## src/rtl/fft_pkg.sv

```systemverilog
// Shared constants and helpers for the radix-2 SDF FFT stages.
// Latency: none (declarations and a combinational helper only).
// Backpressure: not applicable.
package fft_pkg;

   // Default sample and twiddle formats: data Q6.8, twiddle Q2.6
   localparam int DW_DEF      = 14;
   localparam int TW_DEF      = 8;
   localparam int TW_FRAC_DEF = 6;

   // Frame phase: first half fills the delay line, second half runs the butterfly
   localparam logic PH_FILL = 1'b0;
   localparam logic PH_BFLY = 1'b1;

   // Clamp a signed value to the range of a w-bit two's-complement number
   function automatic logic signed [63:0] sat_trunc(input logic signed [63:0] x,
                                                    input int unsigned        w);
      logic signed [63:0] hi;
      logic signed [63:0] lo;
      hi = (64'sd1 <<< (w - 1)) - 64'sd1;
      lo = -(64'sd1 <<< (w - 1));
      if (x > hi) begin
         return hi;
      end else if (x < lo) begin
         return lo;
      end
      return x;
   endfunction

endpackage

```

## src/rtl/sdf_delay_line.sv

```systemverilog
// Fixed-length shift register holding DEPTH entries of W bits; head is the oldest entry.
// Latency: DEPTH enabled cycles from din to head.
// Backpressure: none; contents shift only while en is high and hold otherwise.
module sdf_delay_line #(
   parameter int W     = 30,
   parameter int DEPTH = 16
) (
   input  logic         clk,
   input  logic         rst_n,
   input  logic         en,
   input  logic [W-1:0] din,
   output logic [W-1:0] head
);

   logic [DEPTH-1:0][W-1:0] mem;

   // Shift one entry in per enabled cycle; reset clears every entry
   always_ff @(posedge clk or negedge rst_n) begin
      if (!rst_n) begin
         mem <= '0;
      end else if (en) begin
         mem <= {mem[DEPTH-2:0], din};
      end
   end

   assign head = mem[DEPTH-1];

endmodule

```

## src/rtl/r2sdf_stage.sv

```systemverilog
// Radix-2 single-path delay feedback FFT stage (DIF) with external twiddle ROM; R2SDF_SAT_EN selects saturation over wrap.
// Latency: result registered 1 clk after the advancing edge; differences emerge DEPTH samples later.
// Backpressure: none; the stage advances only on in_valid or flush and holds all state otherwise.
module r2sdf_stage
   import fft_pkg::*;
#(
   parameter int DW      = DW_DEF,
   parameter int TW      = TW_DEF,
   parameter int TW_FRAC = TW_FRAC_DEF,
   parameter int DEPTH   = 16
) (
   input  logic                       clk,
   input  logic                       rst_n,
   input  logic                       in_valid,
   input  logic                       flush,
   input  logic signed [DW-1:0]       in_r,
   input  logic signed [DW-1:0]       in_i,
   output logic [$clog2(DEPTH)-1:0]   tw_addr,
   input  logic signed [TW-1:0]       tw_r,
   input  logic signed [TW-1:0]       tw_i,
   output logic                       out_valid,
   output logic signed [DW:0]         out_r,
   output logic signed [DW:0]         out_i
);

   localparam int AW = $clog2(DEPTH);
   localparam int CW = AW + 1;
   localparam int XW = DW + 1;
   localparam int PW = DW + TW + 2;

   logic [CW-1:0]        cnt;
   logic                 primed;
   logic                 adv;
   logic                 phase;
   logic                 emit;
   logic signed [XW-1:0] a_r, a_i, b_r, b_i;
   logic signed [XW-1:0] push_r, push_i, res_r, res_i;
   logic signed [XW-1:0] rot_r, rot_i, sum_r, sum_i, dif_r, dif_i;
   logic [2*XW-1:0]      dl_head;
   logic signed [PW-1:0] br_x, bi_x, wr_x, wi_x;
   logic signed [PW-1:0] p_re, p_im, sh_re, sh_im;
   logic signed [PW-1:0] sum_r_x, sum_i_x, dif_r_x, dif_i_x;
   logic [5:0][PW-1:0]   pre;
   logic [5:0][XW-1:0]   fin;

   // Flush behaves like a valid sample of zero so the last half-frame drains out
   assign adv   = in_valid | flush;
   assign a_r   = flush ? '0 : {in_r[DW-1], in_r};
   assign a_i   = flush ? '0 : {in_i[DW-1], in_i};
   assign phase = cnt[CW-1];
   assign tw_addr = cnt[AW-1:0];
   assign emit  = adv & (primed | (phase == PH_BFLY));

   sdf_delay_line #(
      .W     (2 * XW),
      .DEPTH (DEPTH)
   ) u_dl (
      .clk   (clk),
      .rst_n (rst_n),
      .en    (adv),
      .din   ({push_r, push_i}),
      .head  (dl_head)
   );

   assign b_r = dl_head[2*XW-1:XW];
   assign b_i = dl_head[XW-1:0];

   // Full-precision complex rotation of the delay-line head, then floor shift
   assign br_x  = {{(PW-XW){b_r[XW-1]}}, b_r};
   assign bi_x  = {{(PW-XW){b_i[XW-1]}}, b_i};
   assign wr_x  = {{(PW-TW){tw_r[TW-1]}}, tw_r};
   assign wi_x  = {{(PW-TW){tw_i[TW-1]}}, tw_i};
   assign p_re  = br_x * wr_x - bi_x * wi_x;
   assign p_im  = br_x * wi_x + bi_x * wr_x;
   assign sh_re = p_re >>> TW_FRAC;
   assign sh_im = p_im >>> TW_FRAC;

   // Butterfly sum and difference carried one bit wider before narrowing
   assign sum_r_x = {{(PW-XW){a_r[XW-1]}}, a_r} + {{(PW-XW){b_r[XW-1]}}, b_r};
   assign sum_i_x = {{(PW-XW){a_i[XW-1]}}, a_i} + {{(PW-XW){b_i[XW-1]}}, b_i};
   assign dif_r_x = {{(PW-XW){b_r[XW-1]}}, b_r} - {{(PW-XW){a_r[XW-1]}}, a_r};
   assign dif_i_x = {{(PW-XW){b_i[XW-1]}}, b_i} - {{(PW-XW){a_i[XW-1]}}, a_i};

   assign pre = {dif_i_x, dif_r_x, sum_i_x, sum_r_x, sh_im, sh_re};

   // Narrow every result to the delay-line width: saturate or wrap
   for (genvar g = 0; g < 6; g++) begin : g_fit
`ifdef R2SDF_SAT_EN
      logic signed [63:0] sat_v;
      logic               unused_hi;
      assign sat_v     = sat_trunc({{(64-PW){pre[g][PW-1]}}, pre[g]}, XW);
      assign fin[g]    = sat_v[XW-1:0];
      assign unused_hi = ^sat_v[63:XW];
`else
      logic unused_hi;
      assign fin[g]    = pre[g][XW-1:0];
      assign unused_hi = ^pre[g][PW-1:XW];
`endif
   end

   assign rot_r = fin[0];
   assign rot_i = fin[1];
   assign sum_r = fin[2];
   assign sum_i = fin[3];
   assign dif_r = fin[4];
   assign dif_i = fin[5];

   // Fill phase stores the input and emits rotated differences; butterfly phase swaps roles
   always_comb begin
      res_r  = rot_r;
      res_i  = rot_i;
      push_r = a_r;
      push_i = a_i;
      if (phase == PH_BFLY) begin
         res_r  = sum_r;
         res_i  = sum_i;
         push_r = dif_r;
         push_i = dif_i;
      end
   end

   // Sample counter and primed flag advance only with a sample
   always_ff @(posedge clk or negedge rst_n) begin
      if (!rst_n) begin
         cnt    <= '0;
         primed <= 1'b0;
      end else if (adv) begin
         cnt <= cnt + CW'(1);
         if (phase == PH_BFLY) begin
            primed <= 1'b1;
         end
      end
   end

   // Registered output; valid pulses only on cycles that produce a result
   always_ff @(posedge clk or negedge rst_n) begin
      if (!rst_n) begin
         out_valid <= 1'b0;
         out_r     <= '0;
         out_i     <= '0;
      end else begin
         out_valid <= emit;
         if (emit) begin
            out_r <= res_r;
            out_i <= res_i;
         end
      end
   end

endmodule

```

## config.mk

```make
export PLATFORM = asap7
export DESIGN_NAME = r2sdf_stage
export DESIGN_NICKNAME = d
export VERILOG_FILES = /design/src/rtl/fft_pkg.sv /design/src/rtl/sdf_delay_line.sv /design/src/rtl/r2sdf_stage.sv
export SDC_FILE = /design/constraint.sdc
export NUM_CORES = 2
export LEC_CHECK = 0
export ABC_AREA = 1
export BUFFER_PORTS_ARGS = -buffer_cell BUFx3_ASAP7_75t_R
export CORE_MARGIN = 1
export CORE_UTILIZATION = 50
export CORNER = TC
export DETAILED_ROUTE_END_ITERATION = 12
export GPL_TIMING_DRIVEN = 1
export PLACE_DENSITY = 0.69
export REMOVE_ABC_BUFFERS = 1
export SLEW_MARGIN = 20
export SYNTH_ARGS = -nofsm -noshare
export SYNTH_HDL_FRONTEND = slang
export SYNTH_SLANG_ARGS = --single-unit
```

## constraint.sdc

```tcl
# times in ps, capacitances in fF
create_clock -name clk -period 1430 [get_ports clk]
set_input_delay 71.5 -clock clk [delete_from_list [all_inputs] [get_ports clk]]
set_output_delay 71.5 -clock clk [all_outputs]
set_load 2 [all_outputs]
```

==> impl_metrics.json <==
{
  "reg2reg_depth": 26,
  "cts_tree": "done",
  "drtPass1Iterations": 4,
  "cts.htree.levels": 1,
  "min_path_cells": 4,
  "reg2reg_slack_ps": 413,
  "worstReg2RegEnd": "out_r[13]",
  "syn_avg_cell_area_um2": 0.126,
  "clk_latency_ps": 111,
  "cts_root_buffer": "BUFx8",
  "cts_buffers": 29,
  "dp_hpwl_um": 8080,
  "path_class": "reg -> reg",
  "clk_pin_slew_worst_paths_ps": 22,
  "hold_end": "u_dl.mem[26]",
  "die-area_um2": 1300,
  "cp-start-kind": "flop",
  "wirelength_um": 11000,
  "timing.fmax_mhz": 983,
  "portBuffers": 82,
  "ios": 83,
  "setup_viol": 0,
  "final_nets": 5506,
  "reg2reg_from": "u_dl.head[4]",
  "violations": "slew limit",
  "ys_types": 50,
  "fp-row-count": 126,
  "grtUsageTotal_pct": 10.3,
  "synth_top_area_share_pct": 33.7,
  "slew_viol_final": 53,
  "ant_nets": 0,
  "synth-seq-cells": 517,
  "core_um2": 1160,
  "place.gp.congestion": 0.606,
  "initial_core_util_pct": 50.2,
  "finalCritPeriodShare_pct": 71.1,
  "period_minus_slack_ps": 1017,
  "ctsHoldBuffers": 4,
  "cp.arrival_ps": 1101,
  "drtIter0Drc": 1042,
  "synth_cells": 4612,
  "cts_max_path_buffers": 3,
  "cts_setup_buffers": 0,
  "vias_per_cell": 6.72,
  "area_growth_pct": 6.21,
  "grt_pass1_vias": 34100,
  "overflow": 0,
  "maxSlewHeadroom_pct": -11.0,
  "syn_area_um2": 581,
  "antenna_cells": 0,
  "drive_above_1_share_pct": 12.5,
  "critPathRequiredTime_ps": 1514,
  "nFillCells": 6214,
  "dieHeight_um": 36.1,
  "tightest_slew_ps": 355,
  "cts_sinks": 517,
  "yosysWarningCount": 1,
  "synthFlopType": "DFFASRHQNx1",
  "async_flop_share_pct": 100,
  "vias": 36100,
  "hold_path_class": "in -> reg",
  "worstSetupEndpointType": "flop",
  "crit_path_max_fanout": 13,
  "synth.area.top_cells": "DFFASRHQNx1 34%, FAx1 15%, NOR2x1 13%",
  "grt_pass1_wl_um": 17800,
  "min_from": "in_r[11]",
  "setup_tns_ps": 0,
  "rsz0062_at_grt": "false",
  "skew_ps": 16.2,
  "drc": 0,
  "die_w_um": 36.1,
  "yosys.area.top_type": "DFFASRHQNx1",
  "hold_violations": 0,
  "routedWlPerCell_um": 2.05,
  "status": "finished with violations",
  "grt_max_degree": 136,
  "cap_violations": 0,
  "seq_area_frac_synth_pct": 33.7
}
-- registers in the layout, summed over array words and instances, names as in the netlist --
register and count:
u_dl.mem 450, u_dl.head 30, primed 1, out_valid 1, out_r 15, out_i 15, cnt 5
-- how the worst max path moves through the flow --
| stage | start | end | depth (start not counted) |
|---|---|---|---|
| after global placement | u_dl.head[4] | out_r[9] | 26 |
| after floorplan | flush | u_dl.mem[0] | 4 |
| after CTS | u_dl.head[4] | out_r[13] | 26 |
| after detailed placement | u_dl.head[5] | out_r[13] | 26 |
| after global routing | u_dl.head[4] | out_r[13] | 26 |
| final | u_dl.head[4] | out_r[13] | 26 |
-- layout make-up --
type	instances	area (um^2)	share of cell area [%]
multi-input combinational	2781	318	51.5
sequential	517	196	31.7
inverter	1080	48.1	7.79
tie	517	22.6	3.66
clock buffer	45	11.4	1.85
timing repair buffer	115	11.2	1.82
tap	316	9.21	1.49
clock inverter	7	1.05	0.170
-- worst max-delay path: stages, from the launching register on --
cell and delay (ps):
DFFASRHQNx1 124, INVx1 84, NAND2x1 41, FAx1 75, FAx1 76, XOR2x2 47
FAx1 40, INVx1 20, FAx1 42, INVx1 19, FAx1 71, NAND2x1 33
NAND3x1 18, INVx1 16, OAI21x1 13, OAI21x1 23, FAx1 21, INVx1 18
AO21x1 22, AO21x1 27, AND4x1 40, AO21x1 29, NAND2x1 16, AOI21x1 18
OAI21x1 12, AO21x1 27, AOI21x1 12
-- Yosys cell counts (all sizes together), types with 6 or more instances --
cell type / n
AOI22: 24
BUF: 233
MAJ: 7
AOI21: 98
AO21: 560
FA: 417
AND3: 24
NAND3: 8
AO221: 6
OAI22: 11
OR2: 9
OR3: 23
AND2: 171
OA21: 49
AO22: 8
INV: 1080
OAI21: 65
AO32: 10
NAND2: 220
DFFASRHQN: 517
XOR2: 163
NOR2: 872
XNOR2: 26
-- stage by stage --
stage	cell area (um^2)	setup slack (ps)	instances	hold slack (ps)	utilization (%)
6_report	618	413	5378	8.72	53.3
5_1_grt	618	358	5378	3.66	53.3
4_1_cts	617	410	5377	2.13	53.2
3_5_place_dp	604	421	5321	57.3	52.1
3_3_place_gp	604	435	5321	56.3	52.1
2_1_floorplan	585	-5792	4895	50.3	-
-- metal layers --
layer / global-route usage (%) / vias to the layer above / part of all wire (%) / routed length (um)
M1: - / 13000 / - / -
M2: 25.3 / 21100 / 37 / 4070
M3: 22.1 / 1828 / 52 / 5750
M4: 1.34 / 161 / 8.7 / 960
M5: 1.43 / 2 / 2.0 / 219
M6: 0 / 0 / 0 / 0
M7: 0 / - / 0 / 0
-- cell usage in the layout, fill, tap and decap left out, drive strengths merged, types with 10 or more instances in the layout --
cell type,netlist,final
FA,417,417
NOR2,872,872
AND2,171,171
AOI22,24,24
XOR2,163,163
OAI21,65,65
INV,1080,1086
TIEHI,1,517
XNOR2,26,26
OR3,23,23
NAND2,220,220
AND3,24,24
OA21,49,49
DFFASRHQN,517,517
AOI21,98,98
OAI22,11,11
AO32,10,10
BUF,233,160
AO21,560,560
-- cells by family (layout without fill, tap and decap cells) --
family / after synthesis / after routing / share of synthesized area (%)
compound gates: 835 / 835 / 14.1
other cells: 1 / 517 / 0.00752
buf+inv: 1313 / 1247 / 11.6
fa+ha+maj: 424 / 424 / 14.8
simple gates: 1333 / 1333 / 20.5
flops: 517 / 517 / 33.7
xor+xnor: 189 / 189 / 5.25
Power is left out: the tool's default activity adds up to more than one toggle a clock period on the data nets, which glitch-free logic cannot reach.
